==> src/rtl/state_sequencer.sv <==
// Table-driven Moore sequencer: walks NUM_STATES run states, each held for dwell+1 cycles,
// with one-shot/loop operation, hold and stop. out is decoded from state; out_val is registered.
module state_sequencer #(
   parameter  int                          NUM_STATES = 4,
   parameter  int                          OUT_W      = 2,
   parameter  int                          VAL_W      = 3,
   parameter  int                          CNT_W      = 8,
   parameter  logic [NUM_STATES*OUT_W-1:0] OUT_TABLE  = 8'h2D,
   parameter  logic [NUM_STATES*VAL_W-1:0] VAL_TABLE  = 12'h3A2,
   parameter  logic [OUT_W-1:0]            IDLE_OUT   = {OUT_W{1'b0}},
   parameter  logic [VAL_W-1:0]            IDLE_VAL   = {VAL_W{1'b0}},
   localparam int                          IDX_W      = (NUM_STATES > 2) ? $clog2(NUM_STATES) : 1
) (
   input  logic             clk,
   input  logic             rst,
   input  logic             start,
   input  logic             stop,
   input  logic             hold,
   input  logic             loop_en,
   input  logic [CNT_W-1:0] dwell,
   output logic             active,
   output logic [IDX_W-1:0] cur_state,
   output logic [OUT_W-1:0] out,
   output logic [VAL_W-1:0] out_val,
   output logic             step,
   output logic             done
);

   typedef enum logic {
      PH_IDLE = 1'b0,
      PH_RUN  = 1'b1
   } phase_t;

   localparam logic [IDX_W-1:0] IDX_ZERO = {IDX_W{1'b0}};
   localparam logic [IDX_W-1:0] IDX_ONE  = {{(IDX_W-1){1'b0}}, 1'b1};
   localparam logic [IDX_W-1:0] IDX_LAST = IDX_W'(NUM_STATES - 1);
   localparam logic [CNT_W-1:0] CNT_ZERO = {CNT_W{1'b0}};
   localparam logic [CNT_W-1:0] CNT_ONE  = {{(CNT_W-1){1'b0}}, 1'b1};

   phase_t           phase_r;
   logic [IDX_W-1:0] idx_r;
   logic [CNT_W-1:0] cnt_r;
   logic [VAL_W-1:0] out_val_r;
   logic             step_r;
   logic             done_r;
   logic [OUT_W-1:0] out_s;

   function automatic logic [OUT_W-1:0] out_code(input logic [IDX_W-1:0] idx);
      return OUT_TABLE[int'(idx)*OUT_W +: OUT_W];
   endfunction

   function automatic logic [VAL_W-1:0] val_code(input logic [IDX_W-1:0] idx);
      return VAL_TABLE[int'(idx)*VAL_W +: VAL_W];
   endfunction

   // Sequencer state, dwell counter and registered outputs; priority stop > hold > advance.
   always_ff @(posedge clk or negedge rst) begin
      if (!rst) begin
         phase_r   <= PH_IDLE;
         idx_r     <= IDX_ZERO;
         cnt_r     <= CNT_ZERO;
         out_val_r <= IDLE_VAL;
         step_r    <= 1'b0;
         done_r    <= 1'b0;
      end else begin
         step_r    <= 1'b0;
         done_r    <= 1'b0;
         out_val_r <= (phase_r == PH_RUN) ? val_code(idx_r) : IDLE_VAL;
         case (phase_r)
            PH_IDLE: begin
               idx_r <= IDX_ZERO;
               if (start && !stop) begin
                  phase_r <= PH_RUN;
                  cnt_r   <= dwell;
               end else begin
                  cnt_r   <= CNT_ZERO;
               end
            end
            PH_RUN: begin
               if (stop) begin
                  phase_r <= PH_IDLE;
                  idx_r   <= IDX_ZERO;
                  cnt_r   <= CNT_ZERO;
               end else if (hold) begin
                  cnt_r   <= cnt_r;
               end else if (cnt_r != CNT_ZERO) begin
                  cnt_r   <= cnt_r - CNT_ONE;
               end else if (idx_r != IDX_LAST) begin
                  idx_r   <= idx_r + IDX_ONE;
                  cnt_r   <= dwell;
                  step_r  <= 1'b1;
               end else if (loop_en) begin
                  idx_r   <= IDX_ZERO;
                  cnt_r   <= dwell;
                  step_r  <= 1'b1;
               end else begin
                  phase_r <= PH_IDLE;
                  idx_r   <= IDX_ZERO;
                  done_r  <= 1'b1;
               end
            end
            default: begin
               phase_r <= PH_IDLE;
               idx_r   <= IDX_ZERO;
               cnt_r   <= CNT_ZERO;
            end
         endcase
      end
   end

   // Output code is a pure decode of the registered state.
   always_comb begin
      out_s = IDLE_OUT;
      if (phase_r == PH_RUN) begin
         out_s = out_code(idx_r);
      end else begin
         out_s = IDLE_OUT;
      end
   end

   assign active    = (phase_r == PH_RUN);
   assign cur_state = idx_r;
   assign out       = out_s;
   assign out_val   = out_val_r;
   assign step      = step_r;
   assign done      = done_r;

endmodule
==> config.mk <==
export PLATFORM = asap7
export DESIGN_NAME = state_sequencer
export DESIGN_NICKNAME = d
export VERILOG_FILES = /design/src/rtl/state_sequencer.sv
export SDC_FILE = /design/constraint.sdc
export NUM_CORES = 1
export LEC_CHECK = 0
export BUFFER_PORTS_ARGS = -buffer_cell BUFx2_ASAP7_75t_R
export CORE_MARGIN = 1.2
export CORE_UTILIZATION = 55
export CORNER = TC
export DETAILED_ROUTE_END_ITERATION = 7
export PLACE_DENSITY_LB_ADDON = 0.25
export SETUP_SLACK_MARGIN = 40.0
export SLEW_MARGIN = 15
export SYNTH_ARGS = -nofsm -noshare
export SYNTH_HDL_FRONTEND = slang
export SYNTH_SLANG_ARGS = --single-unit
==> constraint.sdc <==
# times in ps, capacitances in fF
create_clock -name clk -period 360 [get_ports clk]
set_input_delay 18 -clock clk [delete_from_list [all_inputs] [get_ports clk]]
set_output_delay 18 -clock clk [all_outputs]
set_load 0.5 [all_outputs]
Word-level counts from Yosys, hierarchy flattened
Cells that the tools add are included.
{"block": "op_classes", "n_addsub": 2, "n_mul": 1, "eq_ne": 4, "shift": 2, "muxes": 31, "bitwise_logic": 1, "n_reduce_logical": 5}
{"cell": "$mux 8", "n": 6}
{"cell": "$mux 1", "n": 16}
{"cell": "$pmux 8 s2", "n": 1}
{"cell": "$shiftx 12x5->3 const A", "n": 1}
{"cell": "$mux 2", "n": 5}
{"cell": "$reduce_bool 8->1", "n": 1}
{"cell": "$shiftx 8x4->2 const A", "n": 1}
{"cell": "$sub 8x1->8 const B", "n": 1}
{"cell": "$ne 3x3->1 const B", "n": 2}
{"cell": "$ne 5x3->1 const B", "n": 1}
{"cell": "$mul 2x2->4 const B", "n": 1}
{"cell": "$pmux 2 s2", "n": 1}
{"cell": "$reduce_and 2->1", "n": 2}
{"cell": "$mux 3", "n": 1}
{"cell": "$add 2x1->2 const B", "n": 1}
{"cell": "$ne 2x2->1 const B", "n": 1}
{"cell": "$pmux 1 s2", "n": 1}
{"cell": "$logic_and 1x1->1", "n": 1}
{"cell": "$logic_not 1->1", "n": 1}
{"cell": "$not 1->1", "n": 1}
{"block": "totals", "register_bits": 16, "inputBits": 14, "output_inout_bits": 10, "elab_cells": 52}

Logic depth before layout (Yosys ltp)
Gate-level depths: netlist of the first run.
{"block": "logic_depth", "word_depth": 6, "mapped_depth": 6, "ltp_nobuf": 4}

Worst setup path before layout of the first run
No wires, ideal clock.
{"block": "synth_timing", "path_kind": "flip-flop to flip-flop", "from": "register cnt_r[0]", "to": "register idx_r[1] (netlist: cur_state[1])", "setup_ps": 18.8, "arrival_time_ps": 242.3, "t_required_ps": 341.2, "setup_slack_ps": 98.9, "stages_incl_launch_ff": 6, "n_path_buf": 1, "period_less_slack_ps": 261.1, "path_cell_list": "DFFASRHQNx1 AND5x2 BUFx6f AND3x1 AND3x1 OA21x2"}
{"block": "synth_between", "elab_chain_len": 3}
{"item": "from (decl)", "line_no": "42", "rtl": "logic [CNT_W-1:0] cnt_r;"}
{"item": "from (signal assigned)", "line_no": "74", "rtl": "cnt_r <= dwell;"}
{"item": "from (signal assigned)", "line_no": "85", "rtl": "cnt_r <= cnt_r;"}
{"item": "from (signal assigned)", "line_no": "87", "rtl": "cnt_r <= cnt_r - CNT_ONE;"}
{"item": "$reduce_bool 8->1", "line_no": "86", "rtl": "end else if (cnt_r != CNT_ZERO) begin"}
{"item": "$ne 3x3->1 (no line)"}
{"item": "$reduce_and 2->1 (no line)"}
{"item": "to (signal assigned)", "line_no": "89", "rtl": "idx_r <= idx_r + IDX_ONE;"}
{"item": "to (decl)", "line_no": "41", "rtl": "logic [IDX_W-1:0] idx_r;"}
No other way between the ends.
A chain may end at the register's enable or synchronous reset.

Final worst setup path of the first run
{"block": "layout_timing", "from": "register cnt_r[0]", "to": "register cnt_r[4]"}
{"block": "layout_between", "elab_chain_len": 5, "elab_cells_between_ends": 8, "cone_classes": "add/sub: 1; eq/ne: 1; mux: 4; reduce/logical: 2"}
{"item": "$sub 8x1->8 / $reduce_bool 8->1 (equally long branches)", "line_no": "87, 86"}
{"item": "$mux 8", "line_no": "86"}
{"item": "$mux 8", "line_no": "84", "rtl": "end else if (hold) begin"}
{"item": "$mux 8", "line_no": "80", "rtl": "if (stop) begin"}
{"item": "$pmux 8 s2", "line_no": "69", "rtl": "case (phase_r)"}
Parallel ways exist; a longest one is shown, timed or not. The select of a mux whose other input is x is not followed.

==> impl_results.md, run 1 <==
* Achievable Freq at 3.31 GHz
* Critical Path Start Type: register
* Nets at 167
* Flops & latches, synth at 16
* Crit path required time at 400 ps
* Worst reg2reg endpoint: cnt_r[4]
* Crit path from: cnt_r[0]
* Cell Chain, Critical Path: AND5x2, AND3x1, OAI21x1, AO33x2
* Drt first pass iters at 3
* Synth Warn # at 1
* VDD IR max at 8110 uV
* Global route overflow at 0
* Worst Max-Slew Pin Slew at 126 ps
* Post-DR vias/cell at 6.42
* Die H at 7.69 um
* Core ar. at 26.9 sq um
* Critical Path AT at 342 ps
* Global Route Usage Sum at 6.52%
* CTS Sinks at 16
* Total number of vias at 1219
* Number of CTS-inserted buffers at 3
* Vias in the first global route at 1171
* Ys async rst share at 100%
* DP Cell Count at 184
* Yosys top cell by area: DFFASRHQNx1
* Clock skew at 3.11 ps
* Area of the multi-input gates at 7.74 sq um
* Hpwl dp at 235 um
* Final period utilization at 84.0%
* Slowest-stage cell, CP: DFFASRHQNx1
* Worst stage delay on the critical path at 84 ps
* Pwr per Cell Area at 14600 mW/mm^2
* Status: finished, final reports clean
* Clock period minus worst slack at 302 ps
* First-pass GRT wire length at 504 um
* Num rows at 19
* Layout cell share with drive strength beyond 1 at 30.9%
* Final Hold Viols at 0
* Post-synth top area share at 39.4%
* Chip width at 7.69 um
* ANT cells at 0
* Distinct cell type count after synthesis at 30
* RSZ-0062 raised after global routing: false
* Most frequent cell after synthesis: INVx1
* Final antenna-violating net count at 0
* FF-to-FF Start: cnt_r[0]
* Reg2reg path depth at 4
* Final WL at 295 um
* Worst skew pair latency at 44 ps
* Crit-path max FO at 17
* Ports at 24
* Area delta synth->final at 22.2%
* Post-route core utilization at 70.0%
* Die area at 59.1 sq um
* Clock transition at the registers of the reported paths at 29 ps
* Final Max Tran Viols at 0
* Post-Layout Cell Count at 190
* Synthesized instance count at 115
* Initial cell density of the core at 57.3%
* Syn Area/Cell at 0.134 sq um
* Worst setup path endpoint: cnt_r[4]
* Leak pwr at 12.4 nW
* TritonCTS clock tree: built
* Port bufs at 23
* Residual DRC at 0
* Seq/Total Area, Yosys at 39.4%
* WL/cell at 1.55 um
* WS Path Type: register to register
* CTS max path bufs at 2
* Synth area leaders: DFFASRHQNx1 39%, AND4x1 6.6%, AND3x1 5.7%
* Fill cell count at 140
* Detailed router's first-iteration violation count at 54
* Total power at 0.000275 W
* Top_reg_cell synth: DFFASRHQNx1
* Root buf cell: BUFx2
* Worst hold path type: input port to register
* Reg area at 6.07 sq um
* R2R setup slack at 58 ps
* MaxCap Viol Count at 0
* Routability congestion estimate from global placement at 0.505
* Pin count of the biggest net entering global routing at 19
* Endpoint class of the critical path: register
* Setup TNS at 0 ps
* Setup violations, final at 0
* Synth cell count leaders: 19 x INVx1, 16 x DFFASRHQNx1, 10 x AND3x1, 10 x AND4x1, 10 x OR3x1
* H-tree Lvls at 1
* Max-Slew Margin vs Limit at 60.5%
* Synthesized cell area at 15.4 sq um
power by group:
part,internal (W),switching [W],total (W)
sequential,0.0000635,0.0000234,0.0000869
clock,0.0000179,0.0000169,0.0000348
combinational,0.0000703,0.0000832,0.000153
total,0.000152,0.000123,0.000275
per-stage QoR:
step	hold slack, ps	setup slack (ps)	area (sq um)
4_1_cts	3.27	63.2	18.8
2_1_floorplan	-3.16	98.9	16.1
6_report	4.39	57.7	18.8
3_3_place_gp	28.2	72.7	18.3
3_5_place_dp	28.1	66.7	18.3
5_1_grt	2.37	51.2	18.8
worst min path at each step:
stage                     cells after the start          to  slack (ps)  startpoint
after global routing                          3    cnt_r[7]           2    dwell[7]
after floorplan                               0      active          -3         rst
after global placement                        1  out_val[1]          28         rst
after detailed placement                      1  out_val[0]          28         rst
after CTS                                     3    cnt_r[7]           3    dwell[7]
final                                         3    cnt_r[7]           4    dwell[7]
cell type report:
class	count	share of cell area [%]
clock buffers	4	2.09
inverters	20	4.73
multi-input cells	70	41.2
flip-flops and latches	16	32.2
well taps	38	5.89
tie cells	16	3.72
repair buffers	26	10.2
worst max-delay path: cells and delay by family, from the launching register on:
kind | cells | cell delay (ps)
and+or+nand+nor | 2 | 125
DFF | 1 | 84
AOI/OAI and AO/OA | 2 | 84
sequential cells by signal, summed over array words and instances, names as in the netlist:
name,cells
cnt_r,8
out_val,3
cur_state,2
active,1
done,1
step,1
cell families (layout without fill, tap and decap cells):
group | Yosys count | count (layout) | synth area share (%)
DFF | 16 | 16 | 39.4
xor gates and xnor gates | 2 | 2 | 2.18
and+or+nand+nor | 44 | 44 | 29.0
buffers and inverters | 28 | 50 | 10.0
AOI/OAI and AO/OA | 24 | 24 | 19.1
other | 1 | 16 | 0.284
layout by cell type (no fill, tap or decap), drive strengths merged, types with 3 or more instances in the layout:
cell / n
BUF: 30
INV: 20
DFFASRHQN: 16
TIEHI: 16
OR3: 10
AND3: 10
AND4: 10
AO32: 5
AND2: 4
OA21: 4
AO221: 3
per-layer routing:
layer / up-vias / part of all wire (%) / routed length (um) / track usage (%)
M3: 91 / 51 / 151 / 13.4
M1: 470 / - / - / -
M5: 0 / 4.7 / 14 / 2.25
M2: 635 / 34 / 99 / 14.2
M7: - / 0 / 0 / 0
M6: 0 / 0 / 0 / 0
M4: 23 / 10 / 30 / 1.84
what timing repair did:
| item | in CTS | in global routing |
|---|---|---|
| endpoints found under the hold margin | 16 | 0 |
| setup buffers | 0 | 0 |
| hold buffers | 2 | 0 |
| resized for setup | 0 | 0 |
(Power assumes the default switching activity.)
==> run 2: changes to the inputs <==
--- a/config.mk
+++ b/config.mk
@@ -5,9 +5,10 @@
 export SDC_FILE = /design/constraint.sdc
 export NUM_CORES = 1
 export LEC_CHECK = 0
+export ABC_AREA = 1
 export BUFFER_PORTS_ARGS = -buffer_cell BUFx2_ASAP7_75t_R
 export CORE_MARGIN = 1.2
-export CORE_UTILIZATION = 55
+export CORE_UTILIZATION = 56
 export CORNER = TC
 export DETAILED_ROUTE_END_ITERATION = 7
 export PLACE_DENSITY_LB_ADDON = 0.25
==> constraint.sdc (replaced) <==
# times in ps, capacitances in fF
create_clock -name clk -period 290 [get_ports clk]
set_input_delay 14.5 -clock clk [delete_from_list [all_inputs] [get_ports clk]]
set_output_delay 14.5 -clock clk [all_outputs]
set_load 0.5 [all_outputs]
==> run 2 against run 1 <==
Synthesized area increased by 12%. Clock power increased by 25%. Clock-buffer cell count unchanged. Final area increased by 24%. Sequential power increased by 8.1%. Maximum frequency increased by 22%.
==> impl_results.md, run 2 <==
* Status: finished, final reports clean
* Num rows at 19 (unchanged)
* Seq/Total Area, Yosys at 35.2% (-4.2 points)
* First-pass GRT wire length at 516 um (+2.4%)
* Core ar. at 28.0 sq um (+4.1%)
* Worst Max-Slew Pin Slew at 75.1 ps (-51.2 ps)
* Root buf cell: BUFx2
* Ports at 24 (unchanged)
* Final instance area at 23.3 sq um (+24%)
* Global route overflow at 0 (unchanged)
* WL/cell at 1.38 um (-11%)
* Final antenna-violating net count at 0 (unchanged)
* Yosys top cell by area: DFFASRHQNx1
* Critical Path Start Type: register
* Initial cell density of the core at 61.5% (+4.2 points)
* H-tree Lvls at 1 (unchanged)
* Die H at 7.95 um (+3.3%)
* Final Hold Viols at 0 (unchanged)
* Residual DRC at 0 (unchanged)
* Flops & latches, synth at 16 (unchanged)
* Post-synth top area share at 35.2% (-4.2 points)
* Chip width at 7.95 um (+3.3%)
* Wl on M2 at 124 um (+25%)
* MaxCap Viol Count at 0 (unchanged)
* Synthesized instance count at 137 (+19%)
* Post-DR vias/cell at 5.25 (-18%)
* Cell family with most CP delay: flip-flops
* Number of CTS-inserted buffers at 3 (unchanged)
* Routability congestion estimate from global placement at 0.464 (-8.1%)
* Clock skew at 3.47 ps (+0.363 ps)
* M4 WL post-DR at 27 um (-10%)
* Max-Slew Margin vs Limit at 76.5% (+16 points)
* Fill cell count at 123 (-12%)
* ANT cells at 0 (unchanged)
* Final WL at 332 um (+13%)
* WS Path Type: register to register
* Placed Area at 20.6 sq um (+13%)
* Commonest cells after routing, fill and taps aside: 31 x BUFx2, 29 x INVx1, 19 x BUFx3
* Final period utilization at 85.2% (+1.2 points)
* Biggest register: cnt_r
* Worst hold path type: input port to register
* Pin count of the biggest net entering global routing at 17 (-2)
* Final Max Tran Viols at 0 (unchanged)
* Pwr per Cell Area at 18600 mW/mm^2 (+27%)
* Endpoint class of the critical path: register
* Setup violations, final at 0 (unchanged)
* Crit path from: cnt_r[0]
* Detailed router's first-iteration violation count at 47 (-13%)
* Synth area leaders: DFFASRHQNx1 35%, OAI21x1 11%, NAND2x1 9.7%
* Cell mode on critical path: OAI21x1
* Clock period minus worst slack at 247 ps (-55.2 ps)
* Hpwl dp at 237 um (+0.81%)
* Hold_sp: dwell[0]
* Total number of vias at 1259 (+3.3%)
* Drt first pass iters at 3 (unchanged)
* TritonCTS clock tree: built
* Synth cell count leaders: 30 x INVx1, 19 x NAND2x1, 17 x NOR2x1
* Die area at 63.1 sq um (+6.7%)
* Synthesized cell area at 17.2 sq um (+12%)
* Crit-path max FO at 7 (-10)
* Achievable Freq at 4.05 GHz (+22%)
* Worst stage delay on the critical path at 78 ps (-6 ps)
* Leading cell type in the layout, fill and taps excluded: BUFx2
* Reg area at 6.07 sq um (unchanged)
* Distinct cell type count after synthesis at 20 (-33%)
* Global Route Usage Sum at 6.60% (+0.080 points)
* Clock transition at the registers of the reported paths at 30 ps (about the same)
* Top_reg_cell synth: DFFASRHQNx1
* Largest register FFs at 8 (unchanged)
* Slowest-stage cell, CP: DFFASRHQNx1
* Layout cell share with drive strength beyond 1 at 35.6% (+4.7 points)
* Nets at 217 (+30%)
* Crit path required time at 317 ps (-83 ps)
* Cell Chain, Critical Path: BUFx3, AND2x2, NAND2x2, OAI21x1, BUFx6f, OAI21x1, NOR2x1, OAI21x1
* RSZ-0062 raised after global routing: true
* CTS max path bufs at 2 (unchanged)
* Leak pwr at 17.1 nW (+38%)
* Critical Path AT at 274 ps (-68 ps)
* FF-to-FF Start: cnt_r[0]
* WL M3 at 167 um (+11%)
* Synth Warn # at 1 (unchanged)
* VDD IR max at 10800 uV (+34%)
* Most frequent cell after synthesis: INVx1
* Setup TNS at 0 ps (unchanged)
* Worst skew pair latency at 45 ps (about the same)
* Syn Area/Cell at 0.126 sq um (-6.1%)
* Vias in the first global route at 1165 (-0.51%)
* CTS Sinks at 16 (unchanged)
* Hold WS at 0.443 ps (-3.95 ps)
* Port bufs at 23 (unchanged)
* Ys async rst share at 100% (unchanged)
* Sum of buffers and inverters on the critical path at 2 (+2)
* Area of the multi-input gates at 9.68 sq um (+25%)
* Area delta synth->final at 35.1%
-- run 2: cell types whose count changed after synthesis, sizes merged, moves of 7 or more --
cell   before  now
NAND2       1   21
NOR2        1   20
OAI21       2   16
INV        20   30
AND4       10    1
OR3        10    1
AOI21       2    9
-- run 2: path summary, 6_finish.rpt --
| check | end | slack [ps] | depth (start not counted) |
|---|---|---|---|
| hold / removal | cnt_r[0] | 0.4 | 5 |
| setup / recovery | cnt_r[2] | 43 | 8 |
| setup reg to reg | cnt_r[2] | 43 | 8 |
| min in group asynchronous | cnt_r[0] | 2 | 3 |
| hold reg to reg | cur_state[1] | 68 | 1 |
| max in group asynchronous | cnt_r[2] | 265 | 3 |
-- run 2: cells by family (layout without fill, tap and decap cells) --
kind of cell / Yosys count / count (layout) / share of synthesized area (%)
AOI/OAI and AO/OA: 27 / 27 / 18.0
xor gates and xnor gates: 5 / 5 / 4.66
buffers and inverters: 33 / 83 / 9.74
DFF: 16 / 16 / 35.2
other: 1 / 16 / 0.254
and+or+nand+nor: 55 / 55 / 32.2
-- run 2: where the power goes --
group	internal [W]	switching [W]
Combinational	0.000136	0.000159
Clock	0.0000222	0.0000215
Sequential	0.0000755	0.0000184
Total	0.000234	0.000199
-- run 2: layer usage --
layer  up-vias  GRT usage (%)  part of all wire, %
M7           -              0                    0
M6           0              0                    0
M5           0           2.29                  3.9
M4          13           2.03                  8.1
M3          52           13.8                   50
M2         668           14.0                   37
M1         526              -                    -
-- run 2: metrics by stage --
stage | total power (W) | setup WS, ps | instances | utilization [%]
6_report | 0.000432 | 42.9 | 240 | 83.2
5_1_grt | 0.000451 | 35.9 | 240 | 83.2
4_1_cts | 0.000387 | 40.2 | 228 | 78.3
3_5_place_dp | 0.000323 | 30.3 | 214 | 73.8
3_3_place_gp | 0.000319 | 37.4 | 214 | 73.8
2_1_floorplan | 0.000291 | 27.6 | 152 | -
-- run 2: final cells by class --
type / count / share of cell area, %
Timing Repair Buffer: 49 / 17.2
Multi-Input combinational cell: 87 / 41.6
Clock buffer: 4 / 1.69
Tap cell: 38 / 4.76
Tie cell: 16 / 3.01
Inverter: 30 / 5.70
Sequential cell: 16 / 26.1
-- run 2: worst register-to-register path: cells and delay by family, from the launching register on --
kind / cells / stage delay (ps)
compound gates: 3 / 44
simple gates: 3 / 53
buf+inv: 2 / 55
flops: 1 / 78
-- run 2: repair_timing --
item / 4_1_cts / 5_1_grt
setup buffers: 6 / 11
endpoints found under the hold margin: 18 / 1
hold buffers: 4 / 1
setup endpoints to repair: 6 / 10
gates resized for setup: 0 / 5
pin swaps: 0 / 6
==> run 3: changes to the inputs <==
--- a/config.mk
+++ b/config.mk
@@ -10,7 +10,9 @@
 export CORE_MARGIN = 1.2
 export CORE_UTILIZATION = 56
 export CORNER = TC
+export CTS_CLUSTER_DIAMETER = 8
 export DETAILED_ROUTE_END_ITERATION = 7
+export MAX_ROUTING_LAYER = M5
 export PLACE_DENSITY_LB_ADDON = 0.25
 export SETUP_SLACK_MARGIN = 40.0
 export SLEW_MARGIN = 15
==> constraint.sdc (replaced) <==
# times in ps, capacitances in fF
create_clock -name clk -period 260 [get_ports clk]
set_input_delay 13 -clock clk [delete_from_list [all_inputs] [get_ports clk]]
set_output_delay 13 -clock clk [all_outputs]
set_load 0.5 [all_outputs]
==> run 3 against run 2 <==
The flow now finishes with violations (negative hold slack). Sequential power rose by 11%. Non-clock buffer count increased by 8. Critical endpoint unchanged. Highest routed layer unchanged. Sequential share of layout area down 1.2 points. Largest power group unchanged. Power up 21%.
==> impl_results.md, run 3 (synthesis results as in run 2) <==
* Status: finished, violations left
* Failing checks: negative hold slack
* Residual DRC at 0 (unchanged)
* Vias in the first global route at 1404 (+21%)
* Core ar. at 28.0 sq um (unchanged)
* Max-Slew Margin vs Limit at 73.9% (-2.6 points)
* Clock period minus worst slack at 237 ps (-9.70 ps)
* Num rows at 19 (unchanged)
* Cell mode on critical path: OAI21x1
* TritonCTS clock tree: built
* Hold WS at -1.29 ps (-1.74 ps)
* Cell Chain, Critical Path: NAND2x2, NOR2x2, INVx2, OAI21x1, BUFx3, OAI21x1, NOR2x1, OAI21x1
* Critical Path Start Type: register
* Sum of buffers and inverters on the critical path at 2 (unchanged)
* Critical Path AT at 266 ps (-8 ps)
* Final instance area at 24.4 sq um (+4.9%)
* Post-DR vias/cell at 5.91 (+13%)
* WL/cell at 1.75 um (+27%)
* Detailed router's first-iteration violation count at 15 (-68%)
* Die area at 63.1 sq um (unchanged)
* Final antenna-violating net count at 0 (unchanged)
* Worst skew pair latency at 45 ps (about the same)
* Global Route Usage Sum at 11.0% (+4.4 points)
* Ports at 24 (unchanged)
* Number of CTS-inserted buffers at 3 (unchanged)
* Fill cell count at 111 (-9.8%)
* Pwr per Cell Area at 21300 mW/mm^2 (+15%)
* Drt first pass iters at 2 (-1)
* First-pass GRT wire length at 649 um (+26%)
* Port bufs at 23 (unchanged)
* Final Hold Viols at 3 (+3)
* MaxCap Viol Count at 0 (unchanged)
* Setup violations, final at 0 (unchanged)
* Largest register FFs at 8 (unchanged)
* CTS max path bufs at 2 (unchanged)
* Area of the multi-input gates at 9.86 sq um (+1.8%)
* Final WL at 435 um (+31%)
* Final period utilization at 91.3% (+6.1 points)
* M4 WL post-DR at 48 um (+78%)
* Leading cell type in the layout, fill and taps excluded: BUFx2
* Worst hold path type: input port to register
* Initial cell density of the core at 61.5% (unchanged)
* Clock transition at the registers of the reported paths at 31 ps (about the same)
* Worst Max-Slew Pin Slew at 83.5 ps (+8.35 ps)
* Routability congestion estimate from global placement at 0.521 (+12%)
* Slowest-stage cell, CP: DFFASRHQNx1
* Area delta synth->final at 41.8%
* Biggest register: cnt_r
* Achievable Freq at 4.21 GHz (+4.1%)
* WS Path Type: register to register
* Chip width at 7.95 um (unchanged)
* Global route overflow at 0 (unchanged)
* Die H at 7.95 um (unchanged)
* RSZ-0062 raised after global routing: true
* Pin count of the biggest net entering global routing at 17 (unchanged)
* Crit-path max FO at 4 (-3)
* Final Max Tran Viols at 0 (unchanged)
* Reg area at 6.07 sq um (unchanged)
* VDD IR max at 12000 uV (+11%)
* Cell family with most CP delay: flip-flops
* Pre-CTS setup slack at 1.56 ps (-28.7 ps)
* Nets at 225 (+3.7%)
* WL M3 at 238 um (+43%)
* CTS Sinks at 16 (unchanged)
* Crit path required time at 288 ps (-28 ps)
* H-tree Lvls at 1 (unchanged)
* Hpwl dp at 258 um (+9.1%)
* Total number of vias at 1465 (+16%)
* Clock skew at 3.47 ps (-0.00308 ps)
* Layout cell share with drive strength beyond 1 at 40.5% (+4.8 points)
* Root buf cell: BUFx2
* Wl on M2 at 132 um (+6.5%)
* Endpoint class of the critical path: register
* Placed Area at 21.0 sq um (+1.7%)
* Commonest cells after routing, fill and taps aside: 31 x BUFx2, 26 x INVx1, 23 x BUFx3
* ANT cells at 0 (unchanged)
* Fin worst setup slack at 22.6 ps (-20.3 ps)
* Worst stage delay on the critical path at 77 ps (about the same)
* Leak pwr at 19.3 nW (+12%)
==> run 3: cell count changes in the layout (fill, tap and decap cells not counted), moves of 3 or more <==
cell / before / now
BUFx3: 19 / 23
BUFx6f: 2 / 6
INVx1: 29 / 26
INVx2: 1 / 4
==> run 3: cell type report <==
type	instances	share of cell area (%)
Tap cell	38	4.54
Multi-Input combinational cell	87	40.4
Inverter	30	5.61
Tie cell	16	2.87
Clock buffer	4	1.61
Timing Repair Buffer	57	20.2
Sequential cell	16	24.8
==> run 3: repair_timing <==
item                                    CTS  global route
cloned                                    0             0
gates resized for setup                  11             7
endpoints found under the hold margin    20             1
hold buffers                              6             1
pin swaps                                11             4
setup buffers                            15             4
endpoints found under the setup margin   12            13
==> run 3: path summary, 6_finish.rpt <==
path	from	endpoint	slack, ps	cells after the start
min reg2reg	cur_state[1]	cur_state[1]	85	2
min	dwell[1]	cnt_r[1]	-1	5
max	cnt_r[4]	cnt_r[2]	23	8
max reg2reg	cnt_r[4]	cnt_r[2]	23	8
min in group asynchronous	rst	cnt_r[7]	-0.2	3
max in group asynchronous	rst	cur_state[0]	237	3
==> run 3: report_power, final <==
part           total [W]  switching (W)  internal, W
Combinational   0.000367       0.000198     0.000169
Clock          0.0000499      0.0000251    0.0000248
Sequential      0.000104      0.0000201    0.0000842
Total           0.000521       0.000243     0.000278
==> run 3: per-layer routing <==
layer | up-vias | share of wire (%) | track usage [%]
M6 | 0 | 0 | -
M3 | 116 | 55 | 19.6
M2 | 791 | 30 | 16.4
M5 | 0 | 3.4 | 2.71
M1 | 542 | - | -
M4 | 16 | 11 | 1.96
M7 | - | 0 | -
==> run 3: worst min-delay path, delay by kind of cell <==
family | cells | cell delay [ps]
buffers and inverters | 2 | 23
AO/OA/AOI/OAI | 2 | 17
AND/OR/NAND/NOR | 1 | 10
==> run 3: metrics by stage <==
stage	cells	util (%)	power (W)	setup TNS (ps)	hold slack (ps)
after global placement	218	75.0	0.000365	0	23.5
after CTS	243	84.9	0.000487	0	0.0940
after detailed placement	218	75.0	0.000370	0	24.0
after floorplan	152	-	0.000325	-13.3	-8.16
after global routing	248	87.3	0.000539	0	-1.37
final	248	87.3	0.000521	0	-1.29
